==> src/rtl/serial_add_sub.sv <==
// Digit-serial add/subtract: out = a + b (control=0) or a - b (control=1), DIGIT bits per cycle; define SERIAL_ADD_SUB_SAT_EN to clamp on signed overflow.
// Latency: out_valid rises WIDTH/DIGIT edges after the accepting edge; one op per WIDTH/DIGIT+2 cycles at best.
// Backpressure: result, cout and ovf hold in DONE until out_ready; in_ready stays low until the result is taken.
module serial_add_sub #(
    parameter int WIDTH = 16,
    parameter int DIGIT = 4
) (
    input  logic             clk,
    input  logic             rst_n,
    input  logic             in_valid,
    output logic             in_ready,
    input  logic [WIDTH-1:0] a,
    input  logic [WIDTH-1:0] b,
    input  logic             control,
    output logic             out_valid,
    input  logic             out_ready,
    output logic [WIDTH-1:0] out,
    output logic             cout,
    output logic             ovf
);

    localparam int N     = WIDTH / DIGIT;
    localparam int CNT_W = (N > 1) ? $clog2(N) : 1;

    typedef enum logic [1:0] {IDLE, CALC, DONE} state_t;

    state_t             state, state_nxt;
    logic [WIDTH-1:0]   a_sh, b_sh, acc;
    logic               carry;
    logic [CNT_W-1:0]   cnt;
    logic [DIGIT:0]     slice;
    logic               msb_cin;
    logic               last;
    logic               raw_ovf;
    logic [WIDTH-1:0]   acc_nxt;
    logic [WIDTH-1:0]   res_final;

    assign slice   = {1'b0, a_sh[DIGIT-1:0]} + {1'b0, b_sh[DIGIT-1:0]} + {{DIGIT{1'b0}}, carry};
    // Carry into the slice MSB recovered from the sum bit; only meaningful on the final digit.
    assign msb_cin = slice[DIGIT-1] ^ a_sh[DIGIT-1] ^ b_sh[DIGIT-1];
    assign raw_ovf = msb_cin ^ slice[DIGIT];
    assign last    = (cnt == CNT_W'(N - 1));
    assign acc_nxt = (acc >> DIGIT) | (WIDTH'(slice[DIGIT-1:0]) << (WIDTH - DIGIT));

`ifdef SERIAL_ADD_SUB_SAT_EN
    // On the final digit a_sh[DIGIT-1] is the original sign of A.
    always_comb begin
        res_final = acc_nxt;
        if (raw_ovf) begin
            res_final = a_sh[DIGIT-1] ? {1'b1, {(WIDTH-1){1'b0}}} : {1'b0, {(WIDTH-1){1'b1}}};
        end
    end
`else
    assign res_final = acc_nxt;
`endif

    always_ff @(posedge clk or negedge rst_n) begin
        if (!rst_n) state <= IDLE;
        else        state <= state_nxt;
    end

    always_comb begin
        state_nxt = state;
        case (state)
            IDLE:    if (in_valid) state_nxt = CALC;
            CALC:    if (last) state_nxt = DONE;
            DONE:    if (out_ready) state_nxt = IDLE;
            default: state_nxt = IDLE;
        endcase
    end

    always_comb begin
        in_ready  = (state == IDLE);
        out_valid = (state == DONE);
    end

    always_ff @(posedge clk or negedge rst_n) begin
        if (!rst_n) begin
            a_sh  <= '0;
            b_sh  <= '0;
            acc   <= '0;
            carry <= 1'b0;
            cnt   <= '0;
            out   <= '0;
            cout  <= 1'b0;
            ovf   <= 1'b0;
        end else if (state == IDLE && in_valid) begin
            a_sh  <= a;
            b_sh  <= b ^ {WIDTH{control}};
            carry <= control;
            cnt   <= '0;
        end else if (state == CALC) begin
            a_sh  <= a_sh >> DIGIT;
            b_sh  <= b_sh >> DIGIT;
            acc   <= acc_nxt;
            carry <= slice[DIGIT];
            cnt   <= cnt + CNT_W'(1);
            if (last) begin
                out  <= res_final;
                cout <= slice[DIGIT];
                ovf  <= raw_ovf;
            end
        end
    end

endmodule

==> config.mk <==
export PLATFORM = ihp-sg13g2
export DESIGN_NAME = serial_add_sub
export DESIGN_NICKNAME = d
export VERILOG_FILES = /design/src/rtl/serial_add_sub.sv
export SDC_FILE = /design/constraint.sdc
export NUM_CORES = 1
export LEC_CHECK = 0
export ABC_AREA = 0
export BUFFER_PORTS_ARGS = -buffer_cell sg13g2_buf_4
export CAP_MARGIN = 40
export CORE_AREA = 20 20 128 131
export CTS_CLUSTER_DIAMETER = 40
export DETAILED_ROUTE_END_ITERATION = 16
export DIE_AREA = 0 0 148 151
export GPL_TIMING_DRIVEN = 0
export HOLD_SLACK_MARGIN = 0.02
export PLACE_DENSITY = 0.88
export SLEW_MARGIN = 20
export SYNTH_ARGS = -nofsm -noshare
export SYNTH_HDL_FRONTEND = slang
export SYNTH_SLANG_ARGS = --single-unit
==> constraint.sdc <==
create_clock -name clk -period 0.9 [get_ports clk]
set_input_delay 0.09 -clock clk [delete_from_list [all_inputs] [get_ports clk]]
set_output_delay 0.09 -clock clk [all_outputs]
set_load 0.01 [all_outputs]
==> ihp-sg13g2_excerpts/config.mk <==
# From ihp-sg13g2/config.mk (excerpt)
# A value set with ?= is a default, which the design's own settings replace.
export DONT_USE_CELLS += \
sg13g2_lgcp_1 \
sg13g2_sighold \
sg13g2_slgcp_1 \
sg13g2_dfrbp_2
export IO_PLACER_V ?= Metal2
export IO_PLACER_H ?= Metal3
export MIN_ROUTING_LAYER    ?= Metal2
export MAX_ROUTING_LAYER    ?= Metal5
==> ihp-sg13g2_excerpts/tech.lef <==
# From ihp-sg13g2/lef/sg13g2_tech.lef (excerpt)
LAYER Metal2
  TYPE ROUTING ;
  DIRECTION VERTICAL ;
  PITCH 0.48 ;
  WIDTH 0.20 ;
END Metal2
LAYER Metal3
  TYPE ROUTING ;
  DIRECTION HORIZONTAL ;
  PITCH 0.42 ;
  WIDTH 0.20 ;
END Metal3
LAYER Metal4
  TYPE ROUTING ;
  DIRECTION VERTICAL ;
  PITCH 0.48 ;
  WIDTH 0.20 ;
END Metal4
LAYER Metal5
  TYPE ROUTING ;
  DIRECTION HORIZONTAL ;
  PITCH 0.42 ;
  WIDTH 0.20 ;
END Metal5
# From ihp-sg13g2/lef/sg13g2_stdcell.lef (excerpt)
SITE CoreSite
  CLASS CORE ;
  SIZE 0.48 BY 3.78 ;
END CoreSite
==> ihp-sg13g2_excerpts/setRC.tcl <==
# From ihp-sg13g2/setRC.tcl (excerpt)
# Resistance in kohm and capacitance in pF, per um of wire. Final timing uses extracted values instead.
set_layer_rc -layer Metal2 -resistance 2.53519E-03 -capacitance 1.69121E-04
set_layer_rc -layer Metal3 -resistance 1.54329E-03 -capacitance 1.82832E-04
set_layer_rc -layer Metal4 -resistance 6.31424E-04 -capacitance 1.66454E-04
set_layer_rc -layer Metal5 -resistance 6.84051E-04 -capacitance 8.57431E-05
set_wire_rc -signal -resistance 2.07259E-03 -capacitance 1.73072E-04
set_wire_rc -clock -resistance 2.48603E-03 -capacitance 1.44812E-04
==> ihp-sg13g2_excerpts/cells.lib <==
/* Excerpt of the cell library that the flow read, with its values unchanged. It holds, for a
   selection of cell families, the type with the most instances after synthesis of the first run.
   Some cells of the worst setup path after layout of the first run are included. Delay tables are
   given for some arcs of that path. Other cells, attributes and tables are omitted. */
/* ihp-sg13g2/lib/sg13g2_stdcell_typ_1p20V_25C.lib */
library (sg13g2_stdcell_typ_1p20V_25C) {
  delay_model : table_lookup;
  capacitive_load_unit (1,pf);
  leakage_power_unit : "1pW";
  time_unit : "1ns";
  voltage_unit : "1V";
  input_threshold_pct_fall : 50;
  input_threshold_pct_rise : 50;
  nom_temperature : 25;
  nom_voltage : 1.2;
  output_threshold_pct_fall : 50;
  output_threshold_pct_rise : 50;
  slew_lower_threshold_pct_fall : 20;
  slew_lower_threshold_pct_rise : 20;
  slew_upper_threshold_pct_fall : 80;
  slew_upper_threshold_pct_rise : 80;
  operating_conditions (sg13g2_stdcell_typ_1p20V_25C) {
    process : 1;
    temperature : 25;
    voltage : 1.2;
  }
  lu_table_template (TIMING_DELAY_7x7ds1) {
    variable_1 : input_net_transition;
    variable_2 : total_output_net_capacitance;
  }
  cell (sg13g2_a22oi_1) {
    area : 10.8486;
    cell_leakage_power : 138.865;
    pin (Y) {
      direction : "output";
      function : "!((A1*A2)+(B1*B2))";
    }
    pin (A1) {
      direction : "input";
      capacitance : 0.00310361;
    }
    pin (A2) {
      direction : "input";
      capacitance : 0.00309569;
    }
    pin (B1) {
      direction : "input";
      capacitance : 0.00303787;
    }
    pin (B2) {
      direction : "input";
      capacitance : 0.00301539;
    }
  }
  cell (sg13g2_buf_16) {
    area : 45.36;
    pin (X) {
      direction : "output";
      function : "A";
      timing () {
        related_pin : "A";
        timing_sense : positive_unate;
        timing_type : combinational;
        cell_fall (TIMING_DELAY_7x7ds1) {
          index_1 ("0.0186, 0.0966, 0.174, 0.3294, 0.6408, 1.263, 2.5074");
          index_2 ("0.001, 0.3744, 0.624, 1.0368, 1.728, 2.88, 4.8");
          values ( \
            "0.0631229, 0.12956, 0.165312, 0.223308, 0.320019, 0.480939, 0.749005", \
            "0.100157, 0.167888, 0.203552, 0.261638, 0.358405, 0.519348, 0.78702", \
            "0.124746, 0.194519, 0.230303, 0.288416, 0.385101, 0.546034, 0.813954", \
            "0.160312, 0.234926, 0.270804, 0.328902, 0.425571, 0.586231, 0.854067", \
            "0.208986, 0.292811, 0.329244, 0.386726, 0.482565, 0.643289, 0.910704", \
            "0.26891, 0.367907, 0.406347, 0.464199, 0.560185, 0.719694, 0.985989", \
            "0.346639, 0.465055, 0.50836, 0.569306, 0.66554, 0.826143, 1.0922" \
          );
        }
      }
    }
    pin (A) {
      direction : "input";
      capacitance : 0.0170499;
    }
  }
  cell (sg13g2_dfrbpq_1) {
    area : 48.9888;
    cell_leakage_power : 510.516;
    pin (Q) {
      direction : "output";
      function : "IQ";
    }
    pin (CLK) {
      direction : "input";
      capacitance : 0.00276968;
    }
    pin (D) {
      direction : "input";
      capacitance : 0.00141962;
    }
    pin (RESET_B) {
      direction : "input";
      capacitance : 0.00508666;
    }
    ff (IQ,IQN) {
      clear : "RESET_B'";
      clocked_on : "CLK";
      next_state : "D";
    }
  }
  cell (sg13g2_mux2_1) {
    area : 18.144;
    cell_leakage_power : 246.339;
    pin (X) {
      direction : "output";
      function : "(!S*A0)+(S*A1)";
    }
    pin (A0) {
      direction : "input";
      capacitance : 0.00278055;
    }
    pin (A1) {
      direction : "input";
      capacitance : 0.00288461;
    }
    pin (S) {
      direction : "input";
      capacitance : 0.00505031;
    }
  }
  cell (sg13g2_nand2_1) {
    area : 7.2576;
    cell_leakage_power : 81.2456;
    pin (Y) {
      direction : "output";
      function : "!(A*B)";
    }
    pin (A) {
      direction : "input";
      capacitance : 0.00288593;
    }
    pin (B) {
      direction : "input";
      capacitance : 0.00297812;
    }
  }
  cell (sg13g2_nand2_2) {
    area : 10.8864;
    pin (Y) {
      direction : "output";
      function : "!(A*B)";
      timing () {
        related_pin : "B";
        timing_sense : negative_unate;
        timing_type : combinational;
        cell_fall (TIMING_DELAY_7x7ds1) {
          index_1 ("0.0186, 0.0966, 0.174, 0.3294, 0.6408, 1.263, 2.5074");
          index_2 ("0.001, 0.0468, 0.078, 0.1296, 0.216, 0.36, 0.6");
          values ( \
            "0.0335398, 0.133185, 0.199677, 0.309473, 0.493418, 0.799786, 1.31017", \
            "0.0573555, 0.170153, 0.237361, 0.347459, 0.53152, 0.838136, 1.34871", \
            "0.0707263, 0.201703, 0.271956, 0.383336, 0.567648, 0.874229, 1.38559", \
            "0.0874377, 0.253501, 0.332187, 0.450887, 0.638709, 0.946017, 1.45676", \
            "0.109149, 0.33448, 0.431088, 0.567201, 0.771483, 1.08904, 1.60204", \
            "0.141235, 0.454795, 0.580609, 0.752435, 0.993675, 1.34648, 1.8855", \
            "0.190172, 0.620193, 0.797667, 1.02807, 1.33693, 1.76615, 2.37824" \
          );
        }
      }
    }
    pin (A) {
      direction : "input";
      capacitance : 0.00559162;
    }
    pin (B) {
      direction : "input";
      capacitance : 0.00571313;
    }
  }
}
* Use of the excerpt's cells after synthesis of the first run
** Cells by type
- nand2_1 :: number 69, area of all instances 500.8 um^2
- dfrbpq_1 :: number 67, area of all instances 3282.2 um^2
- a22oi_1 :: number 26, area of all instances 282.1 um^2
- mux2_1 :: number 22, area of all instances 399.2 um^2
- types not in the excerpt (24) :: number 112, area of all instances 1215.6 um^2
- total :: number 296, area of all instances 5679.9 um^2

* Slew, load and delay along the final worst setup path of the first run
Loads are pin plus wire capacitance. Wire resistance can move a delay away from a plain table lookup.
** Start of the path
- Path kind :: reg-to-reg
- Clock arrival at the launching flip-flop :: 0.3307 ns
** Arcs
- dfrbpq_2 :: arc CLK -> Q, edge in and out rise -> fall, input wire delay 0.0000 ns, input transition 0.0331 ns, load 0.0121 pF, cell delay 0.1888 ns
- buf_2 :: arc A -> X, edge in and out fall -> fall, input wire delay 0.0002 ns, input transition 0.0318 ns, load 0.0061 pF, cell delay 0.0741 ns
- nor2_2 :: arc B -> Y, edge in and out fall -> rise, input wire delay 0.0000 ns, input transition 0.0232 ns, load 0.0101 pF, cell delay 0.0602 ns
- and2_2 :: arc B -> X, edge in and out rise -> rise, input wire delay 0.0001 ns, input transition 0.0591 ns, load 0.0213 pF, cell delay 0.1384 ns
- nor2_2 :: arc B -> Y, edge in and out rise -> fall, input wire delay 0.0002 ns, input transition 0.0595 ns, load 0.0164 pF, cell delay 0.0560 ns
- buf_2 :: arc A -> X, edge in and out fall -> fall, input wire delay 0.0003 ns, input transition 0.0517 ns, load 0.0139 pF, cell delay 0.0939 ns
- buf_8 :: arc A -> X, edge in and out fall -> fall, input wire delay 0.0001 ns, input transition 0.0342 ns, load 0.0298 pF, cell delay 0.0805 ns
- buf_16 :: arc A -> X, edge in and out fall -> fall, input wire delay 0.0003 ns, input transition 0.0265 ns, load 0.0667 pF, cell delay 0.0778 ns
- nand2_2 :: arc B -> Y, edge in and out fall -> rise, input wire delay 0.0029 ns, input transition 0.0281 ns, load 0.0100 pF, cell delay 0.0408 ns
- nand2_2 :: arc B -> Y, edge in and out rise -> fall, input wire delay 0.0001 ns, input transition 0.0477 ns, load 0.0032 pF, cell delay 0.0475 ns
** End of the path
- Data arrival time :: 1.1931 ns
- Required time :: 1.1138 ns
- Path slack :: -0.0793 ns

==> reports/results.tsv, run 1 <==
metric	value	unit
status	finished, violations left	
violated checks	max-fanout violations, negative setup slack	
top layer in use	Metal4	
diode count	0	
Critical Path End Type	flip-flop	
startpoint types	flip-flop	
Synth cell types	28	
max-slew violations	0	
initial core utilization	0.499	
Slew HR	0.889	
Overall Global Routing Usage	0.0872	
Worst Hold Slack	0.0537	ns
Worst R2R End	a_sh[3]	
PnR worst setup slack	-0.0793	ns
Metal2 WL	7830	um
R2R Setup Slk	-0.08	ns
Syn Area/Cell	19.2	sq um
critical path class	flip-flop to flip-flop	
root buf cell	buf_4	
Fin. Hold Viols	0	
# H-tree levels	4	
DRT iter0 DRCs	208	
Clock power frac	0.150	
ANT nets after route	0	
site row count	28	
Clk pin slew, worst setup/hold paths	0.04	ns
share of the clock period used by the worst path	1.09	
DP HPWL	8330	um
number of CTS-inserted buffers	17	
Hold Path End	b_sh[1]	
Max-Cap Viols	0	
max-fanout violation count	1	
Chip Height	151	um
number of antenna violations at the first check in global routing	0	
fin nets	502	
CTS tree	built	
Ys Warns	1	
# setup viols final	54	
P_int	11.1	mW
Gate power share	0.414	
Num Clock Sinks	67	
Clock Path Buffers	2	
Mapped Cells	296	
first-pass GRT wire length	20800	um
Layout area overhead	55.3	%
Hold WC Path Type	input port to flip-flop	
maximum vdd drop	27.4	mV
I/O Buffers	55	
Final min period	0.979	ns
worst-margin pin slew	0.277	ns
largest net degree at the start of global routing	17	
vias	2925	
Setup TNS	-2.54	ns
layout cell share with drive strength beyond 1	0.349	
worst-skew pair later-pin latency	0.33	ns
total gr overflow	0	
Die Footprint	22300	sq um
post-synthesis register bit count	67	
RePlAce Congestion	0.545	
final WL	14200	um
Setup WS pre-CTS	-0.324	ns
Metal3 wire len	5290	um
Max Clk Rate	1020	MHz
Metal4 WL post-DR	1090	um
drt pass-1 iters	5	
crit path max fanout	8	
RSZ-0062 raised after global routing	true	
Pleak	265	nW
pwr/cell area	1720	nW/um^2
FF-to-FF path depth	9	
tap cells	0	
hold_sp	b[1]	
vias in the first global route	2850	
Worst Hold Depth	4	
Flop pwr share	0.436	
drc violations	0	
core area	11400	sq um
WP data arrival	1.19	ns
syn_nets	333	
I/O pins	57	
Critical Path RT	1.11	ns
Worst Skew	0.00407	ns
via/cell ratio	6.12	
post-synthesis sequential area ratio	0.578	
Die W	148	um
post-synthesis cell area	5680	sq um
FF-to-FF Start	state[1]	
Total Power	15.2	mW
routed wire length per instance	29.7	um
sw power	4.10	mW
Net Sw Frac	0.270	
-- through the flow --
step	util	cell area (sq um)	cells
6_report	0.776	8830	478
5_1_grt	0.776	8830	478
4_1_cts	0.734	8350	458
3_5_place_dp	0.587	6680	378
3_3_place_gp	0.570	6480	351
2_1_floorplan	-	5680	296
-- sequential cells by signal, indices dropped and copies added, names as in the netlist --
name and count:
carry 1, acc 12, b_sh 16, cout 1
out 16, ovf 1, a_sh 16, state 2
cnt 2
-- routing by layer --
metal	track usage	vias up
Metal5	0	-
Metal1	-	1422
Metal3	0.115	148
Metal4	0.00621	0
Metal2	0.247	1355
-- cell families after synthesis --
logic type	Yosys count	share of synthesized area
buffers and inverters	23	0.0447
and+or+nand+nor	106	0.149
AOI/OAI and AO/OA	54	0.0966
DFF	67	0.578
xor gates and xnor gates	24	0.0613
muxes	22	0.0703
-- critical path, cell delays in order (launching register included) --
cell and delay (ns):
dfrbpq_2 0.19, buf_2 0.07, nor2_2 0.06, and2_2 0.14, nor2_2 0.06, buf_2 0.09
buf_8 0.08, buf_16 0.08, nand2_2 0.04, nand2_2 0.05
-- how the worst max path moves through the flow --
stage | from | to | slack (ns) | depth (start not counted)
after floorplan | state[1] | out[10] | 0.003 | 6
after global placement | state[0] | a_sh[1] | -0.10 | 5
after detailed placement | state[0] | a_sh[4] | -0.32 | 8
after CTS | state[1] | out[8] | -0.09 | 7
after global routing | state[1] | a_sh[3] | -0.14 | 9
final | state[1] | a_sh[3] | -0.08 | 9
-- cell usage in the layout, fill, tap and decap left out, types with 5 or more instances in the layout --
| master | count |
|---|---|
| dfrbpq_1 | 60 |
| buf_4 | 58 |
| nand2_1 | 42 |
| buf_1 | 37 |
| buf_8 | 33 |
| dlygate4sd3_1 | 30 |
| nand2_2 | 27 |
| a22oi_1 | 26 |
| mux2_1 | 22 |
| o21ai_1 | 21 |
| inv_1 | 17 |
| buf_2 | 16 |
| xor2_1 | 14 |
| buf_16 | 14 |
| nand3_1 | 12 |
| xnor2_1 | 10 |
| dfrbpq_2 | 7 |
| nor2_2 | 5 |
| nor2_1 | 5 |
-- power groups by stage --
stage | Sequential (mW) | Clock [mW] | Combinational, mW
floorplan | 6.49 | 0 | 2.41
global placement | 6.53 | 0 | 3.49
detailed placement | 6.60 | 0 | 3.79
CTS | 6.61 | 2.29 | 5.29
global route | 6.73 | 2.44 | 6.73
finish | 6.62 | 2.28 | 6.29
-- cell usage after synthesis --
cell type,count,area (sq um)
and2_1,2,18.1
a21o_1,2,25.4
buf_1,8,58.1
inv_1,4,21.8
nor2b_2,1,12.7
or3_1,1,12.7
nor2b_1,1,9.07
buf_2,4,36.3
nor2_2,2,21.8
nor3_1,2,18.1
or2_1,2,18.1
a21oi_1,4,36.3
a22oi_1,26,282
mux2_1,22,399
nand2_1,69,501
xnor2_1,10,145
nor2_1,8,58.1
nand4_1,2,21.8
nand2b_1,2,18.1
buf_4,3,43.5
dfrbpq_1,67,3280
o21ai_1,21,191
buf_8,4,94.3
and3_1,1,12.7
nor3_2,1,16.3
xor2_1,14,203
nand3_1,12,109
a221oi_1,1,14.5
-- what timing repair did --
action | in CTS | in global routing
hold buffers | 29 | 1
endpoints found under the setup margin | 61 | 64
pin swaps | 14 | 37
gates resized for setup | 92 | 44
endpoints found under the hold margin | 29 | 1
setup buffers | 21 | 23
-- layout make-up --
cell class                      instances  area, sq um
Sequential cell                        67         3290
Fill cell                             400         2550
Timing Repair Buffer                  155         2420
Multi-Input combinational cell        206         2280
Clock buffer                           19          406
Buffer                                 14          336
Clock inverter                         13         70.8
Inverter                                4         21.8
Power figures use the tool's default switching activity.
==> run 2, diff against run 1 <==
SETUP_SLACK_MARGIN = 0.1   (was default)
==> reports/results.tsv, run 2 (synthesized netlist as in run 1, its figures left out) <==
metric	value	unit
status	finished, violations left	
violated checks	max-fanout violations, negative setup slack	
Worst Skew	0.00720	ns
routed wire length per instance	30.1	um
Die Footprint	22300	sq um
RSZ-0062 raised after global routing	true	
drt pass-1 iters	4	
Clock power frac	0.146	
number of antenna violations at the first check in global routing	0	
CTS tree	built	
commonest non-fill, non-tap cells in the layout	60 x dfrbpq_1, 56 x buf_4, 45 x buf_8, 43 x nand2_2, 43 x buf_1	
most common cell after layout, fill and taps aside	dfrbpq_1	
ANT nets after route	0	
maximum vdd drop	21.3	mV
placed instance area	6760	sq um
# H-tree levels	4	
via/cell ratio	6.06	
FF-to-FF path depth	6	
startpoint types	flip-flop	
Overall Global Routing Usage	0.0903	
Total Power	15.7	mW
drc violations	0	
Slew HR	0.891	
Flop pwr share	0.422	
first-pass GRT wire length	21500	um
fin nets	510	
sw power	4.35	mW
critical path class	flip-flop to flip-flop	
design area	9000	sq um
fillcell total	389	
worst-skew pair later-pin latency	0.34	ns
footprint of the multi-input gates	2340	sq um
Die W	148	um
Gate power share	0.431	
max-fanout violation count	1	
Hold WC Path Type	input port to flip-flop	
R2R Setup Slk	-0.16	ns
crit path max fanout	8	
Clock Path Buffers	2	
WP data arrival	1.28	ns
share of the clock period used by the worst path	1.18	
Pleak	260	nW
Critical Path End Type	flip-flop	
worst-margin pin slew	0.274	ns
largest net degree at the start of global routing	17	
initial core utilization	0.499	
I/O pins	57	
Chip Height	151	um
Final min period	1.06	ns
Clk pin slew, worst setup/hold paths	0.03	ns
P_int	11.4	mW
pwr/cell area	1740	nW/um^2
Layout area overhead	58.4	%
tap cells	0	
root buf cell	buf_4	
I/O Buffers	55	
vias	2946	
Critical Path RT	1.12	ns
# setup viols final	60	
hold_sp	b[5]	
Max Clk Rate	942	MHz
DRT iter0 DRCs	277	
Max-Cap Viols	0	
Fin. Hold Viols	0	
number of CTS-inserted buffers	17	
PnR worst setup slack	-0.162	ns
Reg area	3290	sq um
Hold Path End	b_sh[5]	
Num Clock Sinks	67	
vias in the first global route	2946	
DP HPWL	8410	um
Net Sw Frac	0.277	
diode count	0	
max-slew violations	0	
Worst R2R End	out[7]	
Setup WS pre-CTS	-0.319	ns
FF-to-FF Start	cnt[0]	
layout cell share with drive strength beyond 1	0.387	
final WL	14600	um
site row count	28	
top flop regs	a_sh x16, b_sh x16, out x16	
RePlAce Congestion	0.546	
core area	11400	sq um
total gr overflow	0	
Worst Hold Depth	4	
==> run 2: cell types whose count changed in the layout (fill, tap and decap cells not counted), moves of 2 or more <==
| cell | change |
|---|---|
| buf_2 | -4 |
| buf_8 | +12 |
| buf_1 | +6 |
| nand2_1 | -16 |
| nand2_2 | +16 |
| buf_4 | -2 |
| buf_16 | -3 |
==> run 2: worst max path at each step <==
stage	from	to	slack, ns	cells after the start
3_3_place_gp	state[0]	a_sh[9]	-0.08	5
2_1_floorplan	state[1]	out[11]	0.03	6
4_1_cts	state[1]	out[11]	-0.1	7
6_report	cnt[0]	out[7]	-0.16	6
5_1_grt	cnt[0]	ovf	-0.20	7
3_5_place_dp	state[1]	a_sh[11]	-0.32	8
==> run 2: what timing repair did <==
item                       in CTS  in global routing
pin swaps                      18                 30
setup buffers                  33                 15
setup endpoints to repair      66                 67
gates resized for setup       106                 32
hold buffers                   29                  0
hold endpoints to repair       29                  0
==> run 2: worst max-delay path: stages (launching register included) <==
cell and delay (ns):
dfrbpq_1 0.24, nand2_1 0.16, or2_1 0.16, buf_8 0.10, buf_16 0.08, buf_16 0.07
mux2_1 0.13
==> run 2: layer usage <==
metal   track usage  wire [um]
Metal2        0.260       8210
Metal3        0.114       5300
Metal4      0.00879       1130
Metal5            0          0
==> run 2: cell type report <==
cell class / instances / share of cell area
plain buffers: 19 / 0.0472
clock buffers: 19 / 0.0452
clock inverters: 13 / 0.00786
inverters: 4 / 0.00242
multi-input cells: 206 / 0.260
flip-flops and latches: 67 / 0.366
repair buffers: 158 / 0.271
==> run 2: stage by stage <==
| step | hold slack (ns) | instances | TNS [ns] | utilization |
|---|---|---|---|---|
| after floorplan | 0.187 | 296 | 0 | - |
| after global placement | 0.264 | 351 | -2.15 | 0.577 |
| after detailed placement | 0.270 | 377 | -13.44 | 0.594 |
| after CTS | 0.0213 | 471 | -2.66 | 0.762 |
| after global routing | 0.0458 | 486 | -7.66 | 0.791 |
| final | 0.0507 | 486 | -4.53 | 0.791 |
==> run 2: power by group through the flow <==
stage          clock, mW  combinational (mW)  sequential [mW]
6_report            2.30                6.77             6.63
5_1_grt             2.44                7.17             6.72
4_1_cts             2.30                5.95             6.59
3_5_place_dp           0                3.90             6.63
3_3_place_gp           0                3.59             6.57
2_1_floorplan          0                2.51             6.53
==> run 3, diff against run 2 <==
SETUP_SLACK_MARGIN = 0.05   (was 0.1)
==> reports/results.tsv, run 3 (synthesized netlist as in run 1, its figures left out) <==
metric	value	unit
status	finished, violations left	
violated checks	max-fanout violations, negative setup slack	
number of antenna violations at the first check in global routing	0	
worst-margin pin slew	0.273	ns
critical path, cell by cell	buf_1 > nor2b_2 > buf_8 > nor2_2 > buf_8 > buf_16 > nand2_1 > nand2_1	
max-fanout violation count	1	
Num Clock Sinks	67	
final WL	13600	um
pwr/cell area	1740	nW/um^2
Critical Path End Type	flip-flop	
FF-to-FF path depth	8	
Layout area overhead	54.1	%
initial core utilization	0.499	
footprint of the multi-input gates	2290	sq um
Worst Hold Slack	0.0296	ns
Chip Height	151	um
DRT iter0 DRCs	220	
total gr overflow	0	
Die W	148	um
Slew HR	0.891	
vias	2859	
CTS tree	built	
Total Power	15.2	mW
Pleak	271	nW
share of the clock period used by the worst path	1.13	
root buf cell	buf_4	
critical path class	flip-flop to flip-flop	
Slowest cell on crit path	dfrbpq_2	
Hold WC Path Type	input port to flip-flop	
most common cell after layout, fill and taps aside	dfrbpq_1	
WP data arrival	1.23	ns
Reg area	3290	sq um
max-slew violations	0	
routed wire length per instance	29.0	um
diode count	0	
crit path max fanout	8	
startpoint types	flip-flop	
Max Clk Rate	986	MHz
Critical Path RT	1.12	ns
DP HPWL	8480	um
ANT nets after route	0	
first-pass GRT wire length	20200	um
I/O Buffers	55	
worst-skew pair later-pin latency	0.34	ns
via/cell ratio	6.11	
core area	11400	sq um
number of CTS-inserted buffers	17	
Worst Hold Depth	4	
RSZ-0062 raised after global routing	true	
Worst Skew	0.00330	ns
fillcell total	404	
fin nets	492	
maximum vdd drop	24.9	mV
Overall Global Routing Usage	0.0845	
Final min period	1.01	ns
fin util	0.769	
Clk pin slew, worst setup/hold paths	0.03	ns
Max-Cap Viols	0	
Die Footprint	22300	sq um
PnR worst setup slack	-0.114	ns
Post-Layout Cell Count	468	
largest net degree at the start of global routing	17	
drt pass-1 iters	4	
placed instance count	377	
Fin. Hold Viols	0	
Setup TNS	-3.50	ns
commonest non-fill, non-tap cells in the layout	60 x dfrbpq_1, 58 x buf_4, 47 x buf_8, 39 x nand2_1, 31 x dlygate4sd3_1	
I/O pins	57	
design area	8750	sq um
tap cells	0	
layout cell share with drive strength beyond 1	0.361	
placed instance area	6740	sq um
vias in the first global route	2812	
Worst path max stage delay	0.20	ns
Clock Path Buffers	2	
drc violations	0	
site row count	28	
Setup WS pre-CTS	-0.337	ns
# setup viols final	59	
# H-tree levels	4	
RePlAce Congestion	0.543	
top flop regs	a_sh x16, b_sh x16, out x16	
## run 3: final timing paths
path / from / to / slack [ns]
setup / recovery: state[1] / b_sh[3] / -0.11
hold / removal: b[3] / b_sh[3] / 0.03
setup reg to reg: state[1] / b_sh[3] / -0.11
hold reg to reg: a_sh[8] / a_sh[8] / 0.29
max in group asynchronous: rst_n / b_sh[8] / 0.22
min in group asynchronous: rst_n / b_sh[7] / 0.09
## run 3: cell type report
cell class	count	area share
Sequential cell	67	0.376
Inverter	4	0.00249
Multi-Input combinational cell	206	0.261
Clock inverter	13	0.00808
Buffer	18	0.0441
Clock buffer	19	0.0464
Timing Repair Buffer	141	0.261
## run 3: power by group
part / switching, mW / internal, mW / total (mW)
combinational: 2.55 / 3.76 / 6.31
sequential: 0.635 / 5.99 / 6.63
clock: 0.880 / 1.41 / 2.29
## run 3: routing by layer
metal	vias up	wire length (um)	track usage
Metal1	1410	-	-
Metal2	1322	7350	0.241
Metal3	127	5220	0.113
Metal4	0	992	0.00236
Metal5	-	0	0
## run 3: critical path, delay by kind of cell, from the launching register on
family                 cells  cell delay (ns)
buffers and inverters      4             0.37
flip-flops                 1             0.20
AND/OR/NAND/NOR            4             0.32
## run 3: what timing repair did
item | CTS | global route
endpoints found under the hold margin | 31 | 0
setup buffers | 23 | 6
setup endpoints to repair | 63 | 69
hold buffers | 31 | 0
resized for setup | 95 | 29
pin swaps | 26 | 11
